### config.mk
export PLATFORM = asap7
export DESIGN_NAME = mem_arbiter
export DESIGN_NICKNAME = d
export VERILOG_FILES = /design/src/rtl/mem_arb_pkg.sv /design/src/rtl/mem_arb_byte_asm.sv /design/src/rtl/mem_arbiter.sv
export SDC_FILE = /design/constraint.sdc
export NUM_CORES = 1
export LEC_CHECK = 0
export BUFFER_PORTS_ARGS = -buffer_cell BUFx2_ASAP7_75t_R
export CAP_MARGIN = 10
export CELL_PAD_IN_SITES_DETAIL_PLACEMENT = 0
export CELL_PAD_IN_SITES_GLOBAL_PLACEMENT = 1
export CORE_ASPECT_RATIO = 1.5
export CORE_MARGIN = 1
export CORE_UTILIZATION = 38
export CORNER = BC
export CTS_CLUSTER_DIAMETER = 25
export DETAILED_ROUTE_END_ITERATION = 7
export PLACE_DENSITY = 0.82
export REMOVE_ABC_BUFFERS = 1
export SLEW_MARGIN = 20
export SYNTH_ARGS = -nofsm -noshare
export SYNTH_HDL_FRONTEND = slang
export SYNTH_SLANG_ARGS = --single-unit
### constraint.sdc
# times in ps, capacitances in fF
create_clock -name clk -period 255 [get_ports clk]
set_input_delay 0 -clock clk [delete_from_list [all_inputs] [get_ports clk]]
set_output_delay 0 -clock clk [all_outputs]
set_load 0.5 [all_outputs]
### src/rtl/mem_arb_pkg.sv
// rtl/mem_arb_pkg.sv - shared types, size encoding and defaults for the byte-wide RAM arbiter
package mem_arb_pkg;

  typedef enum logic [2:0] {
    ST_IDLE,
    ST_IF_RD,
    ST_MEM_RD,
    ST_MEM_WR,
    ST_DONE
  } state_t;

  localparam logic [1:0]  SZ_BYTE         = 2'b00;
  localparam logic [1:0]  SZ_HALF         = 2'b01;
  localparam logic [1:0]  SZ_WORD         = 2'b10;
  localparam logic [31:0] IO_BASE_DEFAULT = 32'h0003_0000;

  // The reserved 2'b11 encoding is treated as a word access.
  function automatic logic [2:0] size_bytes(input logic [1:0] size);
    case (size)
      SZ_BYTE: size_bytes = 3'd1;
      SZ_HALF: size_bytes = 3'd2;
      default: size_bytes = 3'd4;
    endcase
  endfunction

endpackage

### src/rtl/mem_arb_byte_asm.sv
// rtl/mem_arb_byte_asm.sv - byte counter, address stepping, read assembly and write byte select
module mem_arb_byte_asm
  import mem_arb_pkg::*;
#(
  parameter int ADDR_W = 32
) (
  input  logic              clk,
  input  logic              rst,
  input  logic              start,
  input  logic              step,
  input  logic              capture,
  input  logic              hold,
  input  logic [ADDR_W-1:0] base_in,
  input  logic [31:0]       load_in,
  input  logic [7:0]        ram_din,
  output logic [2:0]        cnt,
  output logic [2:0]        idx,
  output logic [ADDR_W-1:0] addr,
  output logic [7:0]        wbyte,
  output logic [31:0]       data_nxt
);

  logic [2:0]        cnt_q, cnt_d;
  logic [ADDR_W-1:0] base_q, base_d;
  logic [31:0]       data_q, data_d;
  logic [1:0]        slot;

  // Byte arriving now belongs to the address issued one count earlier.
  assign slot = cnt_q[1:0] - 2'd1;

  always_comb begin
    cnt_d  = cnt_q;
    base_d = base_q;
    data_d = data_q;
    if (start) begin
      cnt_d  = 3'd0;
      base_d = base_in;
      data_d = load_in;
    end else if (step) begin
      cnt_d = cnt_q + 3'd1;
      if (capture && cnt_q != 3'd0) begin
        data_d[{slot, 3'b000} +: 8] = ram_din;
      end
    end
  end

  always_ff @(posedge clk) begin
    if (rst) begin
      cnt_q  <= 3'd0;
      base_q <= '0;
      data_q <= 32'h0;
    end else begin
      cnt_q  <= cnt_d;
      base_q <= base_d;
      data_q <= data_d;
    end
  end

  // While frozen, re-present the previous address so ram_din still holds the
  // byte that is owed on the first cycle after resuming.
  assign idx      = (hold && cnt_q != 3'd0) ? cnt_q - 3'd1 : cnt_q;
  assign addr     = base_q + {{(ADDR_W-3){1'b0}}, idx};
  assign cnt      = cnt_q;
  assign wbyte    = data_q[{cnt_q[1:0], 3'b000} +: 8];
  assign data_nxt = data_d;

endmodule

### src/rtl/mem_arbiter.sv
// rtl/mem_arbiter.sv - IF/MEM arbiter onto a byte-wide RAM port; MEM_ARB_IO_STALL_EN holds IO stores while the IO buffer is full
module mem_arbiter
  import mem_arb_pkg::*;
#(
  parameter int          ADDR_W  = 32,
  parameter logic [31:0] IO_BASE = IO_BASE_DEFAULT
) (
  input  logic              clk,
  input  logic              rst,
  input  logic              rdy_in,
  input  logic              if_req,
  input  logic [ADDR_W-1:0] if_addr,
  input  logic              if_clear,
  output logic [31:0]       if_data,
  output logic              if_rdy,
  output logic              if_busy,
  input  logic              mem_req,
  input  logic              mem_we,
  input  logic [1:0]        mem_size,
  input  logic [ADDR_W-1:0] mem_addr,
  input  logic [31:0]       mem_wdata,
  output logic [31:0]       mem_rdata,
  output logic              mem_rdy,
  output logic              mem_busy,
  input  logic [7:0]        ram_din,
  output logic [7:0]        ram_dout,
  output logic [ADDR_W-1:0] ram_a,
  output logic              ram_wr,
  input  logic              io_buffer_full
);

  state_t            state_q, state_d;
  logic              fair_q, fair_d;
  logic              if_src_q, if_src_d;
  logic [2:0]        n_q, n_d;
  logic [31:0]       if_data_q, if_data_d;
  logic [31:0]       mem_rdata_q, mem_rdata_d;

  logic              start, step, capture;
  logic [ADDR_W-1:0] base_in, asm_addr;
  logic [31:0]       load_in, asm_nxt;
  logic [2:0]        cnt, idx;
  logic [7:0]        wbyte;
  logic              io_stall, mem_ok, if_ok, grant_mem, a_valid;

`ifdef MEM_ARB_IO_STALL_EN
  assign io_stall = mem_we && io_buffer_full && (mem_addr >= ADDR_W'(IO_BASE));
`else
  logic unused_io;
  assign unused_io = io_buffer_full ^ IO_BASE[0];
  assign io_stall  = 1'b0;
`endif

  assign mem_ok    = mem_req && !io_stall;
  assign if_ok     = if_req && !if_clear;
  assign grant_mem = mem_ok && (!if_ok || !fair_q);

  always_comb begin
    state_d     = state_q;
    fair_d      = fair_q;
    if_src_d    = if_src_q;
    n_d         = n_q;
    if_data_d   = if_data_q;
    mem_rdata_d = mem_rdata_q;
    start       = 1'b0;
    step        = 1'b0;
    capture     = 1'b0;
    base_in     = mem_addr;
    load_in     = 32'h0;
    if (rdy_in) begin
      unique case (state_q)
        ST_IDLE: begin
          if (grant_mem) begin
            start    = 1'b1;
            load_in  = mem_we ? mem_wdata : 32'h0;
            n_d      = size_bytes(mem_size);
            state_d  = mem_we ? ST_MEM_WR : ST_MEM_RD;
            fair_d   = 1'b1;
            if_src_d = 1'b0;
          end else if (if_ok) begin
            start    = 1'b1;
            base_in  = if_addr;
            n_d      = 3'd4;
            state_d  = ST_IF_RD;
            fair_d   = 1'b0;
            if_src_d = 1'b1;
          end
        end
        ST_IF_RD: begin
          if (if_clear) begin
            state_d = ST_IDLE;
          end else begin
            step    = 1'b1;
            capture = 1'b1;
            if (cnt == n_q) begin
              state_d   = ST_DONE;
              if_data_d = asm_nxt;
            end
          end
        end
        ST_MEM_RD: begin
          step    = 1'b1;
          capture = 1'b1;
          if (cnt == n_q) begin
            state_d     = ST_DONE;
            mem_rdata_d = asm_nxt;
          end
        end
        ST_MEM_WR: begin
          step = 1'b1;
          if (cnt == n_q - 3'd1) state_d = ST_DONE;
        end
        default: state_d = ST_IDLE;
      endcase
    end
  end

  always_ff @(posedge clk) begin
    if (rst) begin
      state_q     <= ST_IDLE;
      fair_q      <= 1'b0;
      if_src_q    <= 1'b0;
      n_q         <= 3'd0;
      if_data_q   <= 32'h0;
      mem_rdata_q <= 32'h0;
    end else begin
      state_q     <= state_d;
      fair_q      <= fair_d;
      if_src_q    <= if_src_d;
      n_q         <= n_d;
      if_data_q   <= if_data_d;
      mem_rdata_q <= mem_rdata_d;
    end
  end

  mem_arb_byte_asm #(.ADDR_W(ADDR_W)) u_byte_asm (
    .clk      (clk),
    .rst      (rst),
    .start    (start),
    .step     (step),
    .capture  (capture),
    .hold     (!rdy_in),
    .base_in  (base_in),
    .load_in  (load_in),
    .ram_din  (ram_din),
    .cnt      (cnt),
    .idx      (idx),
    .addr     (asm_addr),
    .wbyte    (wbyte),
    .data_nxt (asm_nxt)
  );

  // Reads spend one extra cycle collecting the last byte with no address issued.
  assign a_valid   = ((state_q == ST_IF_RD || state_q == ST_MEM_RD) && idx < n_q)
                   || state_q == ST_MEM_WR;
  assign ram_a     = a_valid ? asm_addr : '0;
  assign ram_wr    = (state_q == ST_MEM_WR) && rdy_in;
  assign ram_dout  = (state_q == ST_MEM_WR) ? wbyte : 8'h00;
  assign if_data   = if_data_q;
  assign mem_rdata = mem_rdata_q;
  assign if_rdy    = (state_q == ST_DONE) && if_src_q && rdy_in;
  assign mem_rdy   = (state_q == ST_DONE) && !if_src_q && rdy_in;
  assign if_busy   = (state_q == ST_IF_RD) || (state_q == ST_DONE && if_src_q);
  assign mem_busy  = (state_q == ST_MEM_RD) || (state_q == ST_MEM_WR)
                   || (state_q == ST_DONE && !if_src_q);

endmodule

==> impl_metrics.yaml, run 1 <==
cts:
  cts-root-buf: "BUFx4"
  clk_transition_reported_paths_ps: 12
  cts_tree: "built"
  h-tree-depth: 4
  cts_buffers: 17
  clockBufferDepth: 2
  cts_sinks: 139
  clkLatencyLatePin_ps: 64
sta:
  finalHoldViolCount: 0
  rsz0062_at_grt: "yes"
  worst_pin_slew_ps: 83.5
  setup_ws_ps: -56.9
  clock.fmax_mhz: 3210
  clock_skew_ps: 3.63
  relSlewSlack_pct: 73.9
  slew_violations: 0
  finalCritPeriodShare_pct: 122
  layout_min_cycle_time_ps: 312
  setup_viol: 32
run:
  maxCapViolations: 0
logic_synthesis:
  avgSynthCellArea_um2: 0.122
  synth-seq-area-share_pct: 35.2
  syn-cell-area_um2: 115
  yosysTopAreaCellShare_pct: 35.2
  ys_seq_elements: 139
  syn_inst: 944
  async_flop_share_pct: 0
  synthFlopType: "DFFHQNx1"
  yosys_warnings: 1
  synth_top_area_cell: "DFFHQNx1"
  synth_cell_types: 35
  synthTopCellsByArea: "DFFHQNx1, AO21x1, OA211x2"
placement:
  routabilityCongestion: 0.581
  dp_hpwl_um: 2410
  dp.cells: 1324
  port_buffers: 221
detailed_routing:
  first_pass_iters: 3
  ant_nets: 0
  wire_per_inst_um: 2.02
  drtIter0Drc: 180
  viasPerCell: 6.50
  drc_errors: 0
  wl_um: 3480
  via_count: 11200
global_route:
  top_usage_layer: "M3"
  grt_pass1_wl_um: 5200
  grt_overflow_total: 0
  grt_util_m2_pct: 21.0
  grt_pass1_vias: 10400
  use_m3_pct: 25.0
  use_m4_pct: 2.99
  grt_usage_pct: 10.8
  grt_max_degree: 51
setup_path:
  setup.worst_path.start: "u_byte_asm.cnt[0]"
  cp_data_required_time_ps: 255
  startpoint_type: "register"
  crit_arrival_ps: 312
  cp-end-kind: "output pin"
  r2r-start: "u_byte_asm.cnt[1]"
  crit_type: "register to output pin"
  cp_max_fo: 3
die:
  start_util_pct: 38.7
  dieWidth_um: 16.2
  coreArea_um2: 298
  die_y_um: 23.3
  num_rows: 78
  dieArea_um2: 378
  ioPinCount: 223
power_and_ir_drop:
  p_leak_uw: 0.121
  pwr-share-seq_pct: 39.0
  combPwrFrac_pct: 25.9
  power_frac_clock_pct: 35.1
  swShare_pct: 27.7
  powerDensity_nw_per_um2: 14000
  p_int_uw: 1740
  report.power.total_uw: 2410
  switchingPower_uw: 669
  ir_drop_v: 0.00551
final_layout:
  diodes: 0
  nNetsFinal: 1670
  final_common_cell: "BUFx2"
  area_growth_pct: 49.8
  drive_gt1_share_pct: 55.7
  final_cell_mix: "BUFx2, DFFHQNx1, BUFx3, AO21x1, INVx1"
  fin_cells: 1723
  final_util_pct: 57.9
min_path:
  hold_start: "mem_wdata[30]"
  min_path_type: "primary input to register"
outcome:
  status: "complete, but fails checks"
  violations: "setup timing"
-- synth_stat cells, drive strengths merged, types with 11 or more instances --
library cell and count:
AND2 32, AND3 65, AO21 111, AOI21 63
AOI22 15, BUF 75, DFFHQN 139, INV 99
NAND2 82, NOR2 46, OA21 27, OA211 73
OAI21 14, OR3 28, OR4 20, XOR2 11
-- registers in the layout, indices dropped and copies added (netlist names) --
name / flops
if_data: 32
mem_rdata: 32
u_byte_asm.base_q: 32
u_byte_asm.data_q: 32
n_q: 3
state_q: 3
u_byte_asm.cnt: 3
fair_q: 1
if_src_q: 1
-- final cells by class --
class                      count  area, µm²
clock buffer                  23       4.37
clock inverter                 8      0.700
fill                        1563        125
inverter                      99       4.37
multi-input combinational    632       65.4
sequential                   139       40.5
tap                          156       4.55
timing repair buffer         666       52.6
-- worst max-delay path, stage by stage, from the launching register on --
cell and delay, ps:
DFFHQNx1 45, INVx2 11, OR4x1 27, OA21x2 17, FAx1 20, INVx1 9, MAJx2 21, OR3x1 26
OR3x1 24, XOR2x2 24, AND2x2 14, BUFx3 11
-- through the flow --
stage | hold slack, ps | TNS [ps] | worst slack, ps | instance area (µm²)
2_1_floorplan | -5.27 | -22872 | -169 | 110
3_3_place_gp | 16.3 | 0 | 3.58 | 138
3_5_place_dp | 16.9 | 0 | 1.38 | 138
4_1_cts | -28.6 | -1041 | -61.9 | 166
5_1_grt | 0.109 | -1317 | -66.3 | 173
6_report | 0.0695 | -1002 | -56.9 | 173
-- per-layer routing --
layer  part of all wire, %  up-vias  wire (µm)
M1                       -     4490          -
M2                      33     5949       1160
M3                      55      642       1910
M4                     8.6      121        298
M5                     3.1        0        108
M6                       0        0          0
M7                       0        -          0
-- power by group through the flow --
stage               Combinational (µW)  Sequential [µW]  Clock, µW
finish                             626              941        847
global route                       652              943        877
CTS                                588              941        851
detailed placement                 468              965          0
global placement                   467              966          0
floorplan                          295              978          0
-- repair_timing --
action / CTS / global route
cloned: 2 / 4
gates resized for setup: 48 / 37
endpoints found under the hold margin: 138 / 32
pin swaps: 40 / 22
hold buffers: 277 / 57
setup buffers: 19 / 20
endpoints found under the setup margin: 32 / 91
-- logic make-up (layout without fill, tap and decap cells) --
| kind of cell | after synthesis | after routing | synth area share (%) |
|---|---|---|---|
| flops | 139 | 139 | 35.2 |
| xor+xnor | 17 | 17 | 2.37 |
| compound gates | 321 | 322 | 30.8 |
| buf+inv | 174 | 796 | 8.65 |
| simple gates | 291 | 291 | 22.7 |
| fa+ha+maj | 2 | 2 | 0.291 |
-- final timing paths --
kind	slack (ps)	cells after the start	endpoint
setup / recovery	-57	11	ram_a[30]
hold / removal	0.07	7	u_byte_asm.data_q[30]
setup reg to reg	0	11	if_data[13]
hold reg to reg	45	2	mem_rdata[1]
(Power assumes the default switching activity.)
==> inputs of run 2 (changes only) <==
--- a/config.mk
+++ b/config.mk
@@ -11,11 +11,12 @@
 export CELL_PAD_IN_SITES_GLOBAL_PLACEMENT = 1
 export CORE_ASPECT_RATIO = 1.5
 export CORE_MARGIN = 1
-export CORE_UTILIZATION = 38
+export CORE_UTILIZATION = 39
 export CORNER = BC
+export CTS_BUF_LIST = BUFx8_ASAP7_75t_R
 export CTS_CLUSTER_DIAMETER = 25
 export DETAILED_ROUTE_END_ITERATION = 7
-export PLACE_DENSITY = 0.82
+export PLACE_DENSITY = 0.83
 export REMOVE_ABC_BUFFERS = 1
 export SLEW_MARGIN = 20
 export SYNTH_ARGS = -nofsm -noshare
==> run 2 against run 1 <==
  * The run still ends with setup timing unresolved
  * Global-route usage is essentially flat
  * Highest routed layer unchanged
  * Sequential cell count is the same
  * Die area shrank 2.3%
==> impl_metrics.yaml, run 2 (synthesized netlist as in run 1, its figures left out) <==
global_route:
  use_m3_pct: 24.6
  grt_max_degree: 56
  grt_usage_pct: 10.7
  grt_pass1_wl_um: 5100
  use_m4_pct: 3.14
  grt_util_m2_pct: 21.2
  grt_pass1_vias: 10200
  grt_overflow_total: 0
  top_usage_layer: "M3"
cts:
  cts_buffers: 17
  cts_sinks: 139
  cts-root-buf: "BUFx8"
  clk_transition_reported_paths_ps: 16
  clkLatencyLatePin_ps: 50
  clockBufferDepth: 2
  cts_tree: "built"
  h-tree-depth: 4
sta:
  finalCritPeriodShare_pct: 115
  clock.fmax_mhz: 3410
  tns_ps: -611
  clock_skew_ps: 3.91
  setup_ws_ps: -38.5
  hold_ws_ps: 2.54
  layout_min_cycle_time_ps: 293
  finalHoldViolCount: 0
  worst_pin_slew_ps: 97.4
  slew_violations: 0
  setup_viol: 31
  rsz0062_at_grt: "yes"
  relSlewSlack_pct: 69.6
power_and_ir_drop:
  switchingPower_uw: 650
  p_leak_uw: 0.109
  combPwrFrac_pct: 25.9
  ir_drop_v: 0.00572
  pwr-share-seq_pct: 42.9
  swShare_pct: 29.7
  p_int_uw: 1540
  power_frac_clock_pct: 31.2
  powerDensity_nw_per_um2: 13600
detailed_routing:
  wire_per_inst_um: 2.06
  drc_errors: 0
  viasPerCell: 6.68
  ant_nets: 0
  wl_um: 3300
  drtIter0Drc: 175
  first_pass_iters: 4
  via_count: 10700
placement:
  dp_hpwl_um: 2340
  port_buffers: 221
  routabilityCongestion: 0.591
die:
  dieWidth_um: 16.0
  ioPinCount: 223
  num_rows: 77
  die_y_um: 23.0
  dieArea_um2: 369
  coreArea_um2: 291
  start_util_pct: 39.6
setup_path:
  critical_path.slowest_cell: "DFFHQNx1"
  path_cells: "AND2x2 -> AOI21x1 -> OR2x2 -> FAx1 -> INVx1 -> MAJx2 -> OR3x1 -> OR3x1 -> XOR2x2 -> AND2x2 -> BUFx3"
  critPathTopFamily: "simple AND/OR/NAND/NOR gates"
  cp-end-kind: "output pin"
  cp_max_fo: 4
  r2r-start: "u_byte_asm.cnt[1]"
  cp_num_buf_inv: 2
  setup.worst_path.start: "u_byte_asm.cnt[0]"
  crit_arrival_ps: 293
  crit_type: "register to output pin"
  startpoint_type: "register"
  slowest_delay_ps: 44
  cp_data_required_time_ps: 255
final_layout:
  area_growth_pct: 40.1
  diodes: 0
  final_cell_mix: "BUFx2, DFFHQNx1, AO21x1, INVx1, BUFx3"
  drive_gt1_share_pct: 51.5
  nNetsFinal: 1545
  final_common_cell: "BUFx2"
min_path:
  min_path_type: "primary input to register"
  hold_start: "mem_wdata[13]"
outcome:
  violations: "setup timing"
  status: "complete, but fails checks"
run:
  maxCapViolations: 0
==> run 2: cell types whose count changed in the layout (fill, tap and decap cells not counted), sizes merged <==
cell / delta
BUF: -131
INV: +4
CKINVDC: +2
==> run 2: path summary, 6_finish.rpt <==
path / end / slack [ps] / cells after the start
setup / recovery: ram_a[30] / -38 / 11
hold / removal: u_byte_asm.data_q[13] / 3 / 6
setup reg to reg: if_data[13] / 2 / 9
hold reg to reg: mem_rdata[13] / 46 / 2
==> run 2: power groups by stage <==
| stage | sequential, µW | clock [µW] | combinational, µW |
|---|---|---|---|
| final | 939 | 683 | 568 |
| after global routing | 941 | 715 | 592 |
| after CTS | 939 | 689 | 558 |
| after detailed placement | 965 | 0 | 464 |
| after global placement | 965 | 0 | 462 |
| after floorplan | 978 | 0 | 295 |
==> run 2: layout make-up <==
| class | count | area [µm²] |
|---|---|---|
| flip-flops and latches | 139 | 40.5 |
| fillers | 1612 | 129 |
| inverters | 99 | 4.36 |
| well taps | 154 | 4.49 |
| clock buffers | 17 | 2.97 |
| repair buffers | 541 | 42.1 |
| clock inverters | 14 | 1.60 |
| multi-input cells | 632 | 65.2 |
==> run 2: timing repair <==
action,4_1_cts,5_1_grt
hold buffers,233,0
gates cloned,1,1
pin swaps,18,7
setup endpoints to repair,27,38
setup buffers,5,6
gates resized for setup,17,23
endpoints found under the hold margin,130,0
==> run 2: tightest hold or removal path, delay by kind of cell <==
family	cells	cell delay (ps)
buffers and inverters	4	51
and+or+nand+nor	1	7
AOI/OAI and AO/OA	1	6
==> run 2: through the flow <==
stage	instance area (µm²)	utilization, %	std cells	setup slack [ps]	total power [µW]
2_1_floorplan	110	-	869	-169	1270
6_report	161	55.5	1596	-38.5	2190
5_1_grt	161	55.5	1596	-48.9	2250
4_1_cts	160	55.0	1590	-42.8	2190
3_5_place_dp	137	47.3	1320	5.19	1430
3_3_place_gp	137	47.3	1320	5.63	1430
==> run 2: per-layer routing <==
metal  wire length, µm  vias up
M5                  93        0
M4                 263      103
M2                1150     5735
M7                   0        -
M3                1790      579
M1                   -     4240
M6                   0        0
==> inputs of run 3 (changes only) <==
--- a/config.mk
+++ b/config.mk
@@ -9,8 +9,6 @@
 export CAP_MARGIN = 10
 export CELL_PAD_IN_SITES_DETAIL_PLACEMENT = 0
 export CELL_PAD_IN_SITES_GLOBAL_PLACEMENT = 1
-export CORE_ASPECT_RATIO = 1.5
-export CORE_MARGIN = 1
 export CORE_UTILIZATION = 39
 export CORNER = BC
 export CTS_BUF_LIST = BUFx8_ASAP7_75t_R
==> run 3 against run 2 <==
  * The flow still finishes with violations (setup timing)
  * Count of clock-buffer cells in the layout did not move
  * Routed wire length is 1.1% lower
  * Die area down 0.37%
  * Maximum frequency fell by 1.7%
  * Power rose by 3.7%
  * Final area is essentially flat
  * Via count increased by 1.4%
  * Clock power is 13% higher
  * Critical path depth rose by 1
  * Sequential share of layout area about the same
  * First-iteration DRC count decreased by 6.9%
  * Core utilization is 0.13 points lower
  * Largest power group unchanged
==> impl_metrics.yaml, run 3 (synthesized netlist as in run 1, its figures left out) <==
die:
  die_y_um: 19.2
  ioPinCount: 223
  dieArea_um2: 368
  coreArea_um2: 291
  start_util_pct: 39.6
  dieWidth_um: 19.2
  num_rows: 63
final_layout:
  seq_area_um2: 40.5
  final_area_um2: 161
  multi_input_comb_area_um2: 65.1
  final_common_cell: "BUFx2"
  fillers: 1520
  final_util_pct: 55.3
  final_cell_mix: "BUFx2, DFFHQNx1, AO21x1, BUFx3, INVx1"
  diodes: 0
  nNetsFinal: 1533
  drive_gt1_share_pct: 51.2
  area_growth_pct: 39.9
detailed_routing:
  ant_nets: 0
  wl_um: 3260
  first_pass_iters: 4
  wire_per_inst_um: 2.09
  drtIter0Drc: 163
  viasPerCell: 6.94
  drc_errors: 0
  via_count: 10800
power_and_ir_drop:
  p_leak_uw: 0.110
  power_frac_clock_pct: 34.1
  switchingPower_uw: 714
  ir_drop_v: 0.00625
  combPwrFrac_pct: 24.5
  report.power.total_uw: 2270
  pwr-share-seq_pct: 41.3
  p_int_uw: 1560
  swShare_pct: 31.4
  powerDensity_nw_per_um2: 14100
placement:
  dp_hpwl_um: 2220
  port_buffers: 221
  placedInstanceArea_um2: 136
  routabilityCongestion: 0.545
  pre_cts_slack_ps: 0.704
setup_path:
  cp_num_buf_inv: 3
  crit_arrival_ps: 299
  cp_max_fo: 4
  startpoint_type: "register"
  path_cells: "INVx2 -> AND2x4 -> AOI21x1 -> OR2x2 -> FAx1 -> INVx1 -> MAJx2 -> OR3x1 -> OR3x1 -> XOR2x2 -> AND2x2 -> BUFx3"
  cp-end-kind: "output pin"
  critical_path.slowest_cell: "DFFHQNx1"
  crit_type: "register to output pin"
  crit_top_cell: "OR3x1"
  slowest_delay_ps: 46
  cp_data_required_time_ps: 255
  critPathTopFamily: "simple AND/OR/NAND/NOR gates"
cts:
  clk_transition_reported_paths_ps: 14
  cts_tree: "built"
  cts_buffers: 17
  cts-root-buf: "BUFx8"
  clkLatencyLatePin_ps: 48
  clockBufferDepth: 2
  h-tree-depth: 4
  cts_sinks: 139
sta:
  slew_violations: 0
  finalCritPeriodShare_pct: 117
  setup_viol: 32
  clock.fmax_mhz: 3350
  rsz0062_at_grt: "yes"
  layout_min_cycle_time_ps: 299
  setup_ws_ps: -43.7
  finalHoldViolCount: 0
  relSlewSlack_pct: 43.2
  clock_skew_ps: 3.44
  worst_pin_slew_ps: 182
global_route:
  grt_max_degree: 84
  grt_pass1_wl_um: 5010
  grt_pass1_vias: 10000
  grt_overflow_total: 0
  grt_usage_pct: 10.5
outcome:
  violations: "setup timing"
  status: "complete, but fails checks"
run:
  maxCapViolations: 0
min_path:
  min_path_type: "primary input to register"
## run 3: changes by cell type in the layout (fill, tap and decap cells not counted), moves of 3 or more
| cell | change |
|---|---|
| INVx2 | -4 |
| BUFx2 | -29 |
| BUFx6f | -8 |
| AND2x4 | -3 |
| BUFx3 | +23 |
| AND2x2 | +3 |
## run 3: timing repair
| item | in CTS | in global routing |
|---|---|---|
| setup endpoints to repair | 29 | 37 |
| hold buffers | 221 | 0 |
| pin swaps | 39 | 15 |
| resized for setup | 37 | 8 |
| setup buffers | 12 | 9 |
| gates cloned | 2 | 0 |
| hold endpoints to repair | 128 | 0 |
## run 3: metal layers
layer,routed length [µm],vias up,global-route usage (%),share of wire [%]
M7,0,-,0,0
M6,0,0,0,0
M5,67,0,1.70,2.1
M4,396,84,3.78,12
M3,1550,739,21.4,48
M2,1240,5761,24.1,38
M1,-,4217,-,-
## run 3: final cells by class
class	instances	area share [%]
Clock buffer	17	1.85
Inverter	99	2.71
Clock inverter	15	1.96
Tap cell	126	2.28
Sequential cell	139	25.2
Timing Repair Buffer	529	25.7
Multi-Input combinational cell	632	40.4
## run 3: power by group through the flow
stage | Combinational (µW) | Sequential (µW) | Clock, µW
global route | 580 | 941 | 806
CTS | 549 | 939 | 779
detailed placement | 456 | 966 | 0
floorplan | 295 | 978 | 0
finish | 557 | 938 | 775
global placement | 455 | 966 | 0
## run 3: final timing paths
kind	cells past startpoint	from	slack (ps)	endpoint
worst max-delay path	12	u_byte_asm.cnt[0]	-44	ram_a[30]
worst min-delay path	5	mem_size[0]	2	n_q[1]
worst max register to register	9	u_byte_asm.cnt[1]	2	if_data[0]
worst min register to register	2	if_data[16]	45	if_data[16]
## run 3: metrics by stage
step           setup TNS (ps)  instances  hold WS [ps]
2_1_floorplan          -22872        869         -5.27
3_3_place_gp                0       1282          16.1
3_5_place_dp                0       1282          16.1
4_1_cts                  -947       1549        0.0904
5_1_grt                 -1173       1557         0.576
6_report                 -863       1557          1.78
## run 3: worst register-to-register path, stage delays in order (launching register included)
cell and delay (ps):
DFFHQNx1 43, BUFx3 29, XNOR2x2 27, AND2x2 16, NAND2x1 15, OR5x1 41, BUFx6f 23, AO21x1 29
AOI21x1 10, BUFx2 15
